This run uses the ASAP7 PDK with modified .lib files. The gates' delay, capacitance and power values were changed, so the results differ from those of the original ASAP7. The other PDK files (.lef, .gds, wire RC) are unchanged.

## src/rtl/mult_ctrl.sv

```systemverilog
// mult_ctrl: sequencing controller for the 32-bit shift-add multiplier.
// Drives datapath mux selects, counts N_ITER shift-add iterations and
// reports busy/done. Optional feature macro: MULT_CTRL_ABORT_EN (adds the
// abort input, which cancels an operation in LOAD or CALC).
module mult_ctrl #(
  parameter int unsigned N_ITER = 32
) (
  input  logic clk,
  input  logic reset,
  input  logic start,
  input  logic b_lsb,
`ifdef MULT_CTRL_ABORT_EN
  input  logic abort,
`endif
  output logic a_sel,
  output logic b_sel,
  output logic prod_sel,
  output logic add_sel,
  output logic busy,
  output logic done
);

  localparam int unsigned CW = (N_ITER > 1) ? $clog2(N_ITER) : 1;
  localparam logic [CW-1:0] CNT_LAST = CW'(N_ITER - 1);

  typedef enum logic [1:0] {
    S_IDLE,
    S_LOAD,
    S_CALC,
    S_DONE
  } state_t;

  state_t        state_q, state_d;
  logic [CW-1:0] cnt_q, cnt_d;
  logic          abort_req;

`ifdef MULT_CTRL_ABORT_EN
  assign abort_req = abort;
`else
  assign abort_req = 1'b0;
`endif

  // State and iteration counter registers; reset returns to IDLE at once.
  always_ff @(posedge clk or posedge reset) begin
    if (reset) begin
      state_q <= S_IDLE;
      cnt_q   <= '0;
    end else begin
      state_q <= state_d;
      cnt_q   <= cnt_d;
    end
  end

  // Next-state, counter update and datapath select decode.
  always_comb begin
    state_d  = state_q;
    cnt_d    = cnt_q;
    a_sel    = 1'b1;
    b_sel    = 1'b1;
    prod_sel = 1'b1;
    add_sel  = 1'b0;
    busy     = 1'b0;
    done     = 1'b0;
    unique case (state_q)
      S_IDLE: begin
        // start has priority over abort here because abort is not decoded in IDLE
        if (start) state_d = S_LOAD;
      end
      S_LOAD: begin
        a_sel    = 1'b0;
        b_sel    = 1'b0;
        prod_sel = 1'b0;
        busy     = 1'b1;
        cnt_d    = '0;
        state_d  = abort_req ? S_IDLE : S_CALC;
      end
      S_CALC: begin
        busy    = 1'b1;
        add_sel = b_lsb;
        cnt_d   = cnt_q + 1'b1;
        if (cnt_q == CNT_LAST) state_d = S_DONE;
        if (abort_req) begin
          state_d = S_IDLE;
          cnt_d   = '0;
        end
      end
      S_DONE: begin
        done    = 1'b1;
        state_d = S_IDLE;
      end
      default: begin
        state_d = S_IDLE;
        cnt_d   = '0;
      end
    endcase
  end

endmodule

```

## config.mk

```make
export PLATFORM = asap7
export DESIGN_NAME = mult_ctrl
export DESIGN_NICKNAME = d
export VERILOG_FILES = /design/src/rtl/mult_ctrl.sv
export SDC_FILE = /design/constraint.sdc
export NUM_CORES = 1
export LEC_CHECK = 0
export BUFFER_PORTS_ARGS = -buffer_cell BUFx3_ASAP7_75t_R
export CAP_MARGIN = 30
export CORE_AREA = 1 1 5.1 5.3
export CORNER = WC
export DETAILED_ROUTE_END_ITERATION = 16
export DIE_AREA = 0 0 6.1 6.3
export MAX_ROUTING_LAYER = M5
export PLACE_DENSITY = 0.72
export SYNTH_ARGS = -nofsm -noshare
export SYNTH_HDL_FRONTEND = slang
export SYNTH_SLANG_ARGS = --single-unit
export WC_NLDM_LIB_FILES = /design/modified/asap7sc7p5t_AO_RVT_SS_nldm_211120.lib /design/modified/asap7sc7p5t_INVBUF_RVT_SS_nldm_220122.lib /design/modified/asap7sc7p5t_OA_RVT_SS_nldm_211120.lib /design/modified/asap7sc7p5t_SIMPLE_RVT_SS_nldm_211120.lib /design/modified/asap7sc7p5t_SEQ_RVT_SS_nldm_220123.lib
```

## constraint.sdc

```tcl
# times in ps, capacitances in fF
create_clock -name clk -period 985 [get_ports clk]
set_input_delay 49.25 -clock clk [delete_from_list [all_inputs] [get_ports clk]]
set_output_delay 49.25 -clock clk [all_outputs]
set_load 10 [all_outputs]
```

## asap7_excerpts/config.mk

```make
# Some lines of asap7/config.mk
# A value set with ?= is a default, which the design's own settings replace.
export DONT_USE_CELLS          = *x1p*_ASAP7* *xp*_ASAP7*
export DONT_USE_CELLS          += SDF* ICG*
export IO_PLACER_H             ?= M4
export IO_PLACER_V             ?= M5
export MIN_ROUTING_LAYER       ?= M2
export MIN_CLK_ROUTING_LAYER   ?= M4
export MAX_ROUTING_LAYER       ?= M7
```

## asap7_excerpts/tech.lef

```lef
# Some lines of asap7/lef/asap7_tech_1x_201209.lef
LAYER M1
  TYPE ROUTING ;
  DIRECTION VERTICAL ;
  PITCH 0.036 ;
  WIDTH 0.018 ;
END M1
LAYER M2
  TYPE ROUTING ;
  DIRECTION HORIZONTAL ;
  WIDTH 0.018 ;
  PITCH 0.045 0.036 ;
END M2
LAYER M3
  TYPE ROUTING ;
  DIRECTION VERTICAL ;
  PITCH 0.036 ;
  WIDTH 0.018 ;
END M3
LAYER M4
  TYPE ROUTING ;
  DIRECTION HORIZONTAL ;
  PITCH 0.048 ;
  WIDTH 0.024 ;
END M4
LAYER M5
  TYPE ROUTING ;
  DIRECTION VERTICAL ;
  PITCH 0.048 ;
  WIDTH 0.024 ;
END M5
LAYER M6
  TYPE ROUTING ;
  DIRECTION HORIZONTAL ;
  PITCH 0.064 ;
  WIDTH 0.032 ;
END M6
LAYER M7
  TYPE ROUTING ;
  DIRECTION VERTICAL ;
  PITCH 0.064 ;
  WIDTH 0.032 ;
  TYPE ROUTING ;
  DIRECTION VERTICAL ;
END M7
# Some lines of asap7/lef/asap7sc7p5t_28_R_1x_220121a.lef
SITE asap7sc7p5t
  CLASS CORE ;
  SIZE 0.054 BY 0.270 ;
END asap7sc7p5t
```

## asap7_excerpts/setRC.tcl

```tcl
# Some lines of asap7/setRC.tcl
# kohm/um and fF/um, for estimates until the routed wires are extracted.
set_layer_rc -layer M2 -resistance 4.62311E-02 -capacitance 1.84542E-01
set_layer_rc -layer M3 -resistance 3.63251E-02 -capacitance 1.53955E-01
set_layer_rc -layer M4 -resistance 2.03083E-02 -capacitance 1.89434E-01
set_layer_rc -layer M5 -resistance 1.93005E-02 -capacitance 1.71593E-01
set_layer_rc -layer M6 -resistance 1.18619E-02 -capacitance 1.76146E-01
set_layer_rc -layer M7 -resistance 1.25311E-02 -capacitance 1.47030E-01
set_wire_rc -signal -resistance 3.23151E-02 -capacitance 1.73323E-01
set_wire_rc -clock -resistance 5.13971E-02 -capacitance 1.44549E-01
```

## asap7_excerpts/modified/cells.lib

```liberty
/* modified .lib (not the original values) */
/* An excerpt, not the whole library; the values are the modified ones that the flow read. It holds,
   for a selection of cell families, the type with the most total area after synthesis of the first
   run. It also covers part of the worst setup path after synthesis of the first run. Delay tables
   are given for some arcs of that path, cut to the rows and columns near its slews and loads.
   Further tables are examples, with their first few index points only. Units and nominal
   conditions, the same in each file, are given once. Other cells, attributes and tables are
   omitted. */
/* /design/modified/asap7sc7p5t_AO_RVT_SS_nldm_211120.lib (modified) */
library (asap7sc7p5t_AO_RVT_SS_nldm_211120) {
  delay_model : table_lookup;
  capacitive_load_unit (1,ff);
  leakage_power_unit : "1pW";
  time_unit : "1ps";
  voltage_unit : "1V";
  nom_voltage : 0.63;
  lu_table_template (delay_template_7x7_x1) {
    variable_1 : input_net_transition;
    variable_2 : total_output_net_capacitance;
  }
  cell (AO21x1_ASAP7_75t_R) {
    area : 0.08748;
    leakage_power () {
      value : 1180.72;
    }
    pin (Y) {
      direction : output;
      function : "(A1 * A2) + (B)";
      timing () {
        related_pin : "A1";
        timing_sense : positive_unate;
        timing_type : combinational;
        cell_rise (delay_template_7x7_x1) {
          index_1 ("5, 10, 20");
          index_2 ("0.72, 1.44, 2.88");
          values ( \
            "23.5492, 28.5603, 37.7927", \
            "24.7543, 29.7684, 38.9994", \
            "27.0851, 32.0664, 41.3005" \
          );
        }
      }
    }
    pin (A1) {
      direction : input;
      capacitance : 0.612262;
    }
    pin (A2) {
      direction : input;
      capacitance : 0.62862;
    }
    pin (B) {
      direction : input;
      capacitance : 0.629678;
    }
  }
}
/* /design/modified/asap7sc7p5t_INVBUF_RVT_SS_nldm_220122.lib (modified) */
library (asap7sc7p5t_INVBUF_RVT_SS_nldm_211120) {
  lu_table_template (delay_template_7x7_x1) {
    variable_1 : input_net_transition;
    variable_2 : total_output_net_capacitance;
  }
  power_lut_template (power_template_7x7_x1) {
    variable_1 : input_transition_time;
    variable_2 : total_output_net_capacitance;
  }
  cell (BUFx2_ASAP7_75t_R) {
    area : 0.0729;
    pin (Y) {
      direction : output;
      function : "A";
      timing () {
        related_pin : "A";
        timing_sense : positive_unate;
        timing_type : combinational;
        cell_rise (delay_template_7x7_x1) {
          index_1 ("80, 160");
          index_2 ("2.88, 5.76, 11.52, 23.04");
          values ( \
            "71.1776, 84.5128, 109.996, 160.164", \
            "90.7212, 104.158, 129.794, 179.952" \
          );
        }
        cell_fall (delay_template_7x7_x1) {
          index_1 ("80, 160");
          index_2 ("5.76, 11.52, 23.04");
          values ( \
            "87.3427, 107.173, 145.285", \
            "108.381, 128.721, 167.08" \
          );
        }
      }
    }
    pin (A) {
      direction : input;
      capacitance : 0.491305;
    }
  }
  cell (BUFx6f_ASAP7_75t_R) {
    area : 0.1458;
    leakage_power () {
      value : 4413.01;
    }
    pin (Y) {
      direction : output;
      function : "A";
    }
    pin (A) {
      direction : input;
      capacitance : 1.08566;
    }
  }
  cell (INVx1_ASAP7_75t_R) {
    area : 0.04374;
    leakage_power () {
      value : 586.941;
    }
    pin (Y) {
      direction : output;
      function : "!A";
      timing () {
        related_pin : "A";
        timing_sense : negative_unate;
        timing_type : combinational;
        cell_rise (delay_template_7x7_x1) {
          index_1 ("5, 10, 20");
          index_2 ("0.72, 1.44, 2.88");
          values ( \
            "14.904, 21.935, 35.818", \
            "17.5583, 24.6377, 38.5366", \
            "22.815, 30.0432, 43.9734" \
          );
        }
      }
      internal_power () {
        related_pin : "A";
        rise_power (power_template_7x7_x1) {
          index_1 ("5, 10, 20");
          index_2 ("0.72, 1.44, 2.88");
          values ( \
            "0.0546507, 0.0554943, 0.0560941", \
            "0.0530884, 0.054291, 0.0549979", \
            "0.0512983, 0.0521297, 0.0530157" \
          );
        }
      }
    }
    pin (A) {
      direction : input;
      capacitance : 0.526677;
    }
  }
}
/* /design/modified/asap7sc7p5t_OA_RVT_SS_nldm_211120.lib (modified) */
library (asap7sc7p5t_OA_RVT_SS_nldm_211120) {
  lu_table_template (delay_template_7x7_x1) {
    variable_1 : input_net_transition;
    variable_2 : total_output_net_capacitance;
  }
  cell (OA211x2_ASAP7_75t_R) {
    area : 0.11664;
    leakage_power () {
      value : 1818.22;
    }
    pin (Y) {
      direction : output;
      function : "(A1 * B * C) + (A2 * B * C)";
      timing () {
        related_pin : "A1";
        timing_sense : positive_unate;
        timing_type : combinational;
        cell_rise (delay_template_7x7_x1) {
          index_1 ("5, 10");
          index_2 ("1.44, 2.88, 5.76");
          values ( \
            "48.8057, 57.2223, 71.3111", \
            "50.5956, 58.9916, 73.0973" \
          );
        }
      }
    }
    pin (A1) {
      direction : input;
      capacitance : 0.579223;
    }
    pin (A2) {
      direction : input;
      capacitance : 0.616196;
    }
    pin (B) {
      direction : input;
      capacitance : 0.467126;
    }
    pin (C) {
      direction : input;
      capacitance : 0.4802;
    }
  }
}
/* /design/modified/asap7sc7p5t_SIMPLE_RVT_SS_nldm_211120.lib (modified) */
library (asap7sc7p5t_SIMPLE_RVT_SS_nldm_211120) {
  lu_table_template (delay_template_7x7_x1) {
    variable_1 : input_net_transition;
    variable_2 : total_output_net_capacitance;
  }
  power_lut_template (power_template_7x7_x1) {
    variable_1 : input_transition_time;
    variable_2 : total_output_net_capacitance;
  }
  cell (AND5x1_ASAP7_75t_R) {
    area : 0.11664;
    leakage_power () {
      value : 575.073;
    }
    pin (Y) {
      direction : output;
      function : "(A * B * C * D * E)";
      timing () {
        related_pin : "A";
        timing_sense : positive_unate;
        timing_type : combinational;
        cell_rise (delay_template_7x7_x1) {
          index_1 ("5, 10, 20");
          index_2 ("5.76, 11.52");
          values ( \
            "115.446, 167.206", \
            "116.823, 168.606", \
            "119.824, 171.616" \
          );
        }
      }
    }
    pin (A) {
      direction : input;
      capacitance : 0.452163;
    }
    pin (B) {
      direction : input;
      capacitance : 0.407101;
    }
    pin (C) {
      direction : input;
      capacitance : 0.405856;
    }
    pin (D) {
      direction : input;
      capacitance : 0.405586;
    }
    pin (E) {
      direction : input;
      capacitance : 0.441324;
    }
  }
  cell (NAND2x1_ASAP7_75t_R) {
    area : 0.08748;
    leakage_power () {
      value : 407.96;
    }
    pin (Y) {
      direction : output;
      function : "(!A) + (!B)";
      timing () {
        related_pin : "B";
        timing_sense : negative_unate;
        timing_type : combinational;
        cell_rise (delay_template_7x7_x1) {
          index_1 ("20, 40, 80");
          index_2 ("5.76, 11.52");
          values ( \
            "47.524, 82.1897", \
            "54.3586, 88.9317", \
            "68.4172, 102.967" \
          );
        }
      }
    }
    pin (A) {
      direction : input;
      capacitance : 1.02664;
    }
    pin (B) {
      direction : input;
      capacitance : 1.02613;
    }
  }
  cell (NOR2x1_ASAP7_75t_R) {
    area : 0.08748;
    leakage_power () {
      value : 689.79;
    }
    pin (Y) {
      direction : output;
      function : "(!A * !B)";
      timing () {
        related_pin : "A";
        timing_sense : negative_unate;
        timing_type : combinational;
        cell_rise (delay_template_7x7_x1) {
          index_1 ("5, 10");
          index_2 ("0.72, 1.44, 2.88");
          values ( \
            "20.7776, 27.7063, 41.4123", \
            "23.2094, 30.1895, 43.9519" \
          );
        }
      }
    }
    pin (A) {
      direction : input;
      capacitance : 0.883793;
    }
    pin (B) {
      direction : input;
      capacitance : 0.898315;
    }
  }
  cell (OR3x1_ASAP7_75t_R) {
    area : 0.08748;
    leakage_power () {
      value : 492.713;
    }
    pin (Y) {
      direction : output;
      function : "(A) + (B) + (C)";
      timing () {
        related_pin : "A";
        timing_sense : positive_unate;
        timing_type : combinational;
        cell_rise (delay_template_7x7_x1) {
          index_1 ("5, 10");
          index_2 ("0.72, 1.44");
          values ( \
            "18.2883, 22.9213", \
            "19.9462, 24.6021" \
          );
        }
      }
      internal_power () {
        related_pin : "C";
        rise_power (power_template_7x7_x1) {
          index_1 ("5, 10, 20");
          index_2 ("0.72, 1.44");
          values ( \
            "0.0716607, 0.074231", \
            "0.0702283, 0.0727995", \
            "0.0667156, 0.0688798" \
          );
        }
      }
    }
    pin (A) {
      direction : input;
      capacitance : 0.543687;
    }
    pin (B) {
      direction : input;
      capacitance : 0.505794;
    }
    pin (C) {
      direction : input;
      capacitance : 0.50631;
    }
  }
  cell (TIEHIx1_ASAP7_75t_R) {
    area : 0.04374;
    leakage_power () {
      value : 0.744823;
    }
    pin (H) {
      direction : output;
      function : "1";
    }
  }
  cell (XOR2x2_ASAP7_75t_R) {
    area : 0.16038;
    leakage_power () {
      value : 1217.87;
    }
    pin (Y) {
      direction : output;
      function : "(A * !B) + (!A * B)";
      timing () {
        related_pin : "A";
        timing_sense : positive_unate;
        timing_type : combinational;
        when : "!B";
        cell_rise (delay_template_7x7_x1) {
          index_1 ("5, 10");
          index_2 ("1.44, 2.88, 5.76");
          values ( \
            "46.6511, 55.2738, 70.1307", \
            "48.7081, 57.3124, 72.1588" \
          );
        }
      }
    }
    pin (A) {
      direction : input;
      capacitance : 0.821837;
    }
    pin (B) {
      direction : input;
      capacitance : 0.874121;
    }
  }
}
/* /design/modified/asap7sc7p5t_SEQ_RVT_SS_nldm_220123.lib (modified) */
library (asap7sc7p5t_SEQ_RVT_SS_nldm_220123) {
  lu_table_template (delay_template_7x7) {
    variable_1 : input_net_transition;
    variable_2 : total_output_net_capacitance;
  }
  power_lut_template (passive_power_template_7x1) {
    variable_1 : input_transition_time;
  }
  cell (DFFASRHQNx1_ASAP7_75t_R) {
    area : 0.37908;
    leakage_power () {
      value : 3003.29;
    }
    pin (QN) {
      direction : output;
      function : "IQN";
      timing () {
        related_pin : "CLK";
        timing_sense : non_unate;
        timing_type : rising_edge;
        cell_fall (delay_template_7x7) {
          index_1 ("5, 10");
          index_2 ("0.72, 1.44, 2.88, 5.76");
          values ( \
            "109.27, 121.99, 141.296, 169.244", \
            "111.761, 124.51, 143.82, 171.749" \
          );
        }
      }
    }
    pin (CLK) {
      direction : input;
      capacitance : 0.420963;
      internal_power () {
        when : "(!D * !RESETN * !SETN * !QN)";
        rise_power (passive_power_template_7x1) {
          index_1 ("5, 10, 20");
          values ( \
            "0.163446, 0.162236, 0.160319" \
          );
        }
      }
    }
    pin (D) {
      direction : input;
      capacitance : 0.511977;
    }
    pin (RESETN) {
      direction : input;
      capacitance : 0.682904;
    }
    pin (SETN) {
      direction : input;
      capacitance : 0.995618;
    }
    ff (IQN,IQNN) {
      clear : "!SETN";
      clocked_on : "CLK";
      next_state : "!D";
      preset : "!RESETN";
    }
  }
}
```

# results with the modified .lib
[Yosys cells after proc, flatten, opt, wreduce, memory -nomap -nowiden]
Index checks and enable logic that the tools add are counted.
Operators by class
  add/subtract/negate cells: 1
  equal/unequal tests: 6
  muxes and demuxes: 8
  reduce and logical (&&, ||, !) cells: 4
Operators with widths (number)
  5-bit case mux with 2 select lines: 1
  2-bit case mux with 4 select lines: 1
  5-bit by 1-bit adder with 5-bit output (second input constant): 1
  5-bit == test (second input constant): 1
  2-bit == test (second input constant): 2
  1-bit 2-to-1 mux: 4
  2-bit 2-to-1 mux: 2
  2-bit != test (second input constant): 2
  2-bit by 1-bit == test with 1-bit output (second input constant): 1
  2-bit logical NOT: 1
  2-bit AND reduction: 1
  2-bit nonzero test: 1
  2-bit OR reduction: 1
Storage, ports and cells
  bits in registers: 7
  output and inout bits: 6
  logic and storage cells: 21

[Longest topological paths before layout]
Gate-level depths: netlist of the first run.
  depth in word-level cells: 3
  mapped depth: 5

[Least setup slack after synthesis of the first run]
OpenSTA, ideal clock, no wires.
  kind: flip-flop to output port
  from: register state_q[1]
  to: output port b_sel
  arrival: 447.5 ps
  slack: 488.2 ps
  cell stages (with the launch flop): 4
  cells stage by stage: DFFASRHQNx1 BUFx2 NAND2x1 BUFx2
Between the ends
  longest elaborated chain between the ends: 2
RTL lines
  start: declaration: line 33  | state_t state_q, state_d;
  start signal: assignment: line 49  | state_q <= state_d;
  2-bit by 1-bit == test with 1-bit output
  1-bit 2-to-1 mux
  end: declaration: line 16  | output logic b_sel,
Every way passes these cells.

[Final worst setup path of the first run]
  from: register state_q[0]
  to: output port b_sel
Between the ends
  longest elaborated chain between the ends: 2
RTL lines
  2-bit by 1-bit == test with 1-bit output: line 64  | unique case (state_q)
  1-bit 2-to-1 mux: line 64
Every way passes these cells.

[The excerpt's cells in the synthesized netlist of the first run]
Instances and area
  DFFASRHQNx1: number 7, area of all instances 2.654 sq um
  OR3x1: number 6, area of all instances 0.525 sq um
  INVx1: number 9, area of all instances 0.394 sq um
  XOR2x2: number 2, area of all instances 0.321 sq um
  BUFx6f: number 2, area of all instances 0.292 sq um
  NAND2x1: number 3, area of all instances 0.262 sq um
  NOR2x1: number 3, area of all instances 0.262 sq um
  OA211x2: number 2, area of all instances 0.233 sq um
  BUFx2: number 3, area of all instances 0.219 sq um
  AO21x1: number 2, area of all instances 0.175 sq um
  AND5x1: number 1, area of all instances 0.117 sq um
  TIEHIx1: number 1, area of all instances 0.044 sq um
  types not in the excerpt (13): number 15, area of all instances 1.735 sq um
  all cells: number 56, area of all instances 7.232 sq um

[Worst setup path after synthesis of the first run, arc by arc]
OpenSTA, ideal clock, no wires.
Start of the path
  kind: flip-flop to output port
  clock arrival at the launching flip-flop: 0.0 ps
Arc by arc
  DFFASRHQNx1: pins CLK -> QN, edges rise -> fall, input transition 0.0 ps, fanout 5, load 2.85 fF, cell delay 138.4 ps
  BUFx2: pins A -> Y, edges fall -> fall, input transition 81.4 ps, fanout 10, load 7.32 fF, cell delay 93.1 ps
  NAND2x1: pins B -> Y, edges fall -> rise, input transition 60.8 ps, fanout 3, load 10.98 fF, cell delay 93.0 ps
  BUFx2: pins A -> Y, edges rise -> rise, input transition 160.0 ps, fanout 1, load 10.00 fF, cell delay 123.0 ps
End of the path
  arrival: 447.5 ps
  required time: 935.7 ps
  slack: 488.2 ps

# results with the modified .lib
==> results of run 1 <==
## routing by layer
metal | up-vias | share of wire | wire [um] | track usage
M7 | - | 0 | 0 | -
M5 | 0 | 0.044 | 5 | 0.02394
M1 | 201 | - | - | -
M6 | 0 | 0 | 0 | -
M4 | 8 | 0.044 | 5 | 0.01720
M3 | 19 | 0.45 | 51 | 0.06672
M2 | 263 | 0.44 | 50 | 0.09814
## flip-flops by register name, indices dropped and copies added, names as in the netlist
signal,cells
cnt_q,5
state_q,2
## cell usage after synthesis
cell and number:
OR3x2 1, XOR2x2 2, AND5x1 1, XNOR2x2 1, INVx1 9, OAI21x1 2, OA211x2 2, OR4x1 1
BUFx3 2, BUFx2 3, AND2x2 1, AOI21x1 1, AND4x1 1, DFFASRHQNx1 7, BUFx6f 2, AO32x1 1
NAND2x1 3, NOR3x1 1, OR3x1 6, AND3x1 1, TIEHIx1 1, NOR2x1 3, OR2x4 1, AOI211x1 1
AO21x1 2
## layout by cell type (no fill, tap or decap)
master and instances:
AND2x2 1, AND3x1 1, AND4x1 1, AND5x1 1
AO21x1 2, AO32x1 1, AOI211x1 1, AOI21x1 1
BUFx2 5, BUFx3 10, DFFASRHQNx1 7, INVx1 9
NAND2x1 3, NOR2x1 3, NOR3x1 1, OA211x2 2
OAI21x1 2, OR2x4 1, OR3x1 6, OR3x2 1
OR4x1 1, TIEHIx1 7, XNOR2x2 1, XOR2x2 2
## logic make-up (layout without fill, tap and decap cells)
logic type                count (synthesis)  after routing
AOI/OAI and AO/OA                         9              9
DFF                                       7              7
and+or+nand+nor                          20             20
buffers and inverters                    16             24
xor gates and xnor gates                  3              3
other                                     1              7
## final timing paths
path                                             start                     end  slack [ps]  cells after the start
min in group asynchronous                        reset    cnt_q[3]$_DFFE_PP0P_          29                      3
max in group asynchronous                        reset    cnt_q[2]$_DFFE_PP0P_         911                      3
worst max register to register  state_q[0]$_DFFE_PP0P_    cnt_q[0]$_DFFE_PP0P_         511                      2
worst min register to register    cnt_q[4]$_DFFE_PP0P_  state_q[0]$_DFFE_PP0P_         141                      2
worst max-delay path            state_q[0]$_DFFE_PP0P_                   b_sel         342                      3
worst min-delay path                             start  state_q[0]$_DFFE_PP0P_           4                      3
## power breakdown
part           internal [uW]  switching (uW)
logic                   8.06            16.3
registers               7.15            4.94
clock network           1.73            2.41
## repair_timing
action,4_1_cts,5_1_grt
hold buffers,1,0
endpoints found under the setup margin,0,0
hold endpoints to repair,7,0
## per-stage QoR
step,area (um^2),utilization
4_1_cts,8.923,0.5440
2_1_floorplan,7.494,-
3_3_place_gp,8.558,0.5218
5_1_grt,8.923,0.5440
3_5_place_dp,8.558,0.5218
6_report,8.923,0.5440
## worst max-delay path, delay by kind of cell (launching register included)
kind          cells  cell delay, ps
simple gates      1              62
flops             1             231
buf+inv           2             223
## cell type report
class                           count  area [um^2]  share of cell area
Multi-Input combinational cell     32        3.455              0.3873
Sequential cell                     7        2.654              0.2974
Timing Repair Buffer               11       0.9477              0.1062
Tap cell                           30       0.8748             0.09804
Inverter                            9       0.3937             0.04412
Tie cell                            7       0.3062             0.03431
Clock buffer                        4       0.2916             0.03268
==> results.py, run 1 <==
metrics = {
    "synth": {
        "synth.largest_area_cell": "DFFASRHQNx1",
        "ys_warn_count": 1,
        "netlist_top_cells_area": "DFFASRHQNx1 (37%), OR3x1 (7.3%), INVx1 (5.4%)",
        "syn_area_um2": 7.232,
        "synth_top_area_frac": 0.3669,
        "syn_inst": 56,
        "synth_cell_types": 25,
        "ys_seq_area_frac": 0.3669,
        "synth_xor_area_frac": 0.06653,
        "synth-compound-area-share": 0.1452,
        "synth_area_per_cell_um2": 0.1291,
        "synth_comb_area_leader": "simple AND/OR/NAND/NOR gates",
        "synth_seq_cells": 7,
        "synth_fa_ha_area_frac": 0,
        "yosys.area_share.simple": 0.2661,
    },
    "critical_path": {
        "endpoint_kind": "primary output",
        "path_cells": "INVx1 > NAND2x1 > BUFx3",
        "required_ps": 936,
        "cp.arrival_ps": 594,
        "slowest_delay_ps": 231,
        "crit_slowest_cell": "DFFASRHQNx1",
        "worstPathMaxFanout": 17,
        "worst-setup-path-type": "register to primary output",
        "cp-start-kind": "register",
    },
    "sta": {
        "finClkSkew_ps": 5.912,
        "whs_ps": 3.764,
        "tns_ps": 0,
        "finalHoldViolCount": 0,
        "rsz0062_at_grt": "no",
        "timing.final.crit_period_ps": 643.2,
        "layout_setup_ws_ps": 341.8,
        "finalSetupViolations": 0,
        "finalCritPeriodShare": 0.6530,
        "slew_headroom": 0.1915,
        "fmax_mhz": 1555,
        "drv_slew": 0,
        "worst_slew_pin_slew_ps": 258.7,
    },
    "clocking": {
        "htree_levels": 1,
        "clk_pin_slew_worst_paths_ps": 34,
        "clock_latency_ps": 77,
        "postCtsSetupRepairBufs": 0,
        "cts_tree": "done",
        "cts_made_buffers": 3,
        "ctsResizeCount": 0,
        "root_buffer": "BUFx2",
        "clockBufferDepth": 2,
        "clock_sinks": 7,
    },
    "global_routing": {
        "grtUsageTotal": 0.05366,
        "grt.overflow.total": 0,
        "grt_pass1_vias": 473,
        "grt_max_degree": 18,
        "grt_pass1_wl_um": 194,
    },
    "run_status": {
        "status": "finished clean",
    },
    "detailed_routing": {
        "drt_pass1_iterations": 3,
        "routed_wl_um": 114,
        "vias": 491,
        "wire_per_inst_um": 1.140,
        "drc_errors": 0,
        "drt_iter0_drc": 3,
        "vias_per_cell": 4.910,
        "drtAntennaViolNets": 0,
    },
    "die": {
        "ios": 10,
        "core_area_um2": 16.40,
        "die-area_um2": 38.43,
        "die_w_um": 6.100,
        "die_h_um": 6.300,
        "initial_core_util": 0.4409,
        "num_rows": 15,
    },
    "layout": {
        "num-nets-final": 75,
        "num_antenna_cells": 0,
        "drive_gt1_frac": 0.3286,
        "layout.cells.non_filler": 100,
        "area_growth_pct": 23.38,
        "fillers": 103,
    },
    "power": {
        "power_density_mw_per_mm2": 4559,
        "p_leak_uw": 0.05710,
        "finalPower_uw": 40.68,
        "ir_drop_v": 0.001041,
    },
    "placement": {
        "io_buffers": 9,
        "place_ws_ps": 434.3,
        "gp_congestion": 0.5150,
        "hpwl_um": 85.40,
        "dp.cells": 95,
    },
    "worst_hold_path": {
        "hold_path_class": "input pin to register",
    },
    "flow_run": {
        "max-cap-violations": 0,
    },
}
(Power assumes the default switching activity.)
==> run 2: changes to the inputs <==
Settings changed: ABC_AREA set to 1, PLACE_DENSITY 0.72 to 0.73.
Clock period 985 ps to 591 ps, I/O delays scaled along.
# results with the modified .lib
==> run 2 against run 1 <==
Final area up 0.49%. Clock skew decreased by 1.7 ps. Hold slack better by 9.9 ps. Final cell count fell by 2.0%. Worst setup slack worse by 310 ps. Largest power group unchanged. First-iteration DRC count is 100% lower. Via count decreased by 4.7%.
==> results.py, run 2 <==
metrics = {
    "detailed_routing": {
        "drt_iter0_drc": 0,
        "vias_per_cell": 4.776,
        "routed_wl_um": 109,
        "drtAntennaViolNets": 0,
        "vias": 468,
        "drt_pass1_iterations": 1,
        "wire_per_inst_um": 1.112,
        "drc_errors": 0,
    },
    "clocking": {
        "clock_latency_ps": 76,
        "ctsResizeCount": 0,
        "cts_made_buffers": 3,
        "clk_pin_slew_worst_paths_ps": 32,
        "postCtsSetupRepairBufs": 0,
        "root_buffer": "BUFx2",
        "htree_levels": 1,
        "cts_tree": "done",
        "clockBufferDepth": 2,
        "clock_sinks": 7,
    },
    "synth": {
        "yosys-top-cells-count": "DFFASRHQNx1 (7), INVx1 (7), NAND2x1 (7)",
        "syn_inst": 50,
        "synth_seq_cells": 7,
        "synth_area_per_cell_um2": 0.1403,
        "synth_top_area_frac": 0.3784,
        "netlist_top_cells_area": "DFFASRHQNx1 (38%), NAND2x1 (8.7%), NAND2x2 (8.3%)",
        "ys_seq_area_frac": 0.3784,
        "synth_cell_types": 20,
        "synth.largest_area_cell": "DFFASRHQNx1",
        "syn_area_um2": 7.013,
        "synthArstFlopShare": 1.000,
        "ys_warn_count": 1,
        "synth_flop_cell": "DFFASRHQNx1",
    },
    "sta": {
        "worst_slew_pin_slew_ps": 225.6,
        "finClkSkew_ps": 4.256,
        "finalCritPeriodShare": 0.9427,
        "finalSetupViolations": 0,
        "drv_slew": 0,
        "slew_headroom": 0.2951,
        "rsz0062_at_grt": "no",
        "timing.final.crit_period_ps": 557.1,
        "fmax_mhz": 1795,
        "tns_ps": 0,
        "finalHoldViolCount": 0,
    },
    "critical_path": {
        "slowest_delay_ps": 213,
        "worstPathMaxFanout": 5,
        "path_buf_inv": 3,
        "required_ps": 561,
        "path_cells": "NAND2x2 > INVx4 > NAND2x1 > INVx1 > BUFx3",
        "worst-setup-path-type": "register to primary output",
        "cp-start-kind": "register",
        "critPathTopFamily": "flip-flops",
        "endpoint_kind": "primary output",
        "cp.arrival_ps": 528,
        "crit_slowest_cell": "DFFASRHQNx1",
    },
    "die": {
        "die_h_um": 6.300,
        "initial_core_util": 0.4276,
        "core_area_um2": 16.40,
        "die-area_um2": 38.43,
        "num_rows": 15,
        "ios": 10,
        "die_w_um": 6.100,
    },
    "layout": {
        "multi_input_area_um2": 3.295,
        "fin_util": 0.5467,
        "largest_reg_flops": 5,
        "drive_gt1_frac": 0.3529,
        "layout_commonest_cell": "BUFx3",
        "regMostFlops": "cnt_q",
        "regArea_um2": 2.654,
        "top_regs": "cnt_q x5, state_q x2",
        "final_cell_mix": "BUFx3 (9), INVx1 (7), NAND2x1 (7), DFFASRHQNx1 (7), TIEHIx1 (7)",
        "num-nets-final": 73,
        "num_antenna_cells": 0,
        "area_growth_pct": 27.86,
        "fillers": 104,
    },
    "placement": {
        "gp_congestion": 0.5247,
        "hpwl_um": 86.90,
        "io_buffers": 9,
    },
    "global_routing": {
        "grt_pass1_vias": 421,
        "grt_max_degree": 9,
        "grt.overflow.total": 0,
        "grt_pass1_wl_um": 189,
        "grtUsageTotal": 0.05272,
    },
    "power": {
        "ir_drop_v": 0.002956,
        "p_leak_uw": 0.05503,
        "power_density_mw_per_mm2": 8617,
    },
    "run_status": {
        "status": "finished clean",
    },
    "flow_run": {
        "max-cap-violations": 0,
    },
    "worst_hold_path": {
        "hold_path_class": "input pin to asynchronous set/reset pin",
    },
}
==> run 2: metrics by stage <==
step | area (um^2) | hold WS [ps] | setup slack (ps) | total power (uW) | std cells
after floorplan | 7.275 | 23.08 | 134.1 | 65.87 | 56
after global placement | 8.529 | 67.63 | 127.8 | 70.22 | 92
after detailed placement | 8.529 | 67.97 | 125.3 | 70.57 | 92
after CTS | 8.967 | 12.14 | 32.61 | 77.72 | 98
after global routing | 8.967 | 13.38 | 18.13 | 80.20 | 98
final | 8.967 | 13.71 | 33.86 | 77.27 | 98
==> run 2: metal layers <==
layer / part of all wire / global-route usage / vias to the layer above / wire [um]
M1: - / - / 180 / -
M2: 0.40 / 0.09761 / 254 / 44
M3: 0.45 / 0.06347 / 26 / 49
M4: 0.10 / 0.01606 / 8 / 11
M5: 0.037 / 0.02612 / 0 / 4
M6: 0 / - / 0 / 0
M7: 0 / - / - / 0
==> run 2: kinds of logic after synthesis <==
family / Yosys count / synth area share
flops: 7 / 0.3784
other cells: 1 / 0.006237
simple gates: 20 / 0.3035
buf+inv: 13 / 0.1455
compound gates: 9 / 0.1663
==> run 2: final cells by class <==
| class | count | share of cell area |
|---|---|---|
| tie cells | 7 | 0.03415 |
| multi-input cells | 29 | 0.3675 |
| clock buffers | 4 | 0.03252 |
| repair buffers | 11 | 0.1041 |
| inverters | 10 | 0.06829 |
| well taps | 30 | 0.09756 |
| flip-flops and latches | 7 | 0.2959 |
==> run 2: path summary, 6_finish.rpt <==
| check | start | end | slack (ps) | cells past startpoint |
|---|---|---|---|---|
| worst max-delay path | state_q[0]$_DFFE_PP0P_ | add_sel | 34 | 5 |
| worst min-delay path | reset | cnt_q[3]$_DFFE_PP0P_ | 14 | 3 |
| worst max register to register | state_q[0]$_DFFE_PP0P_ | cnt_q[2]$_DFFE_PP0P_ | 142 | 4 |
| worst min register to register | cnt_q[4]$_DFFE_PP0P_ | cnt_q[4]$_DFFE_PP0P_ | 129 | 2 |
| max in group asynchronous | reset | cnt_q[1]$_DFFE_PP0P_ | 535 | 3 |
| min in group clk | start | state_q[0]$_DFFE_PP0P_ | 28 | 4 |
==> run 2: tightest hold or removal path, stage by stage <==
cell and delay [ps]:
BUFx2 31, BUFx3 35, INVx1 65
==> run 2: what timing repair did <==
item / 4_1_cts / 5_1_grt
setup endpoints to repair: 0 / 0
endpoints found under the hold margin: 8 / 0
hold buffers: 2 / 0
==> run 2: report_power, final <==
group | internal [uW] | switching [uW] | leakage, uW | total, uW
Sequential | 12.3 | 7.53 | 0.0112 | 19.9
Clock | 2.89 | 3.96 | 0.00294 | 6.85
Combinational | 12.1 | 38.4 | 0.0409 | 50.5
Total | 27.4 | 49.8 | 0.0550 | 77.3
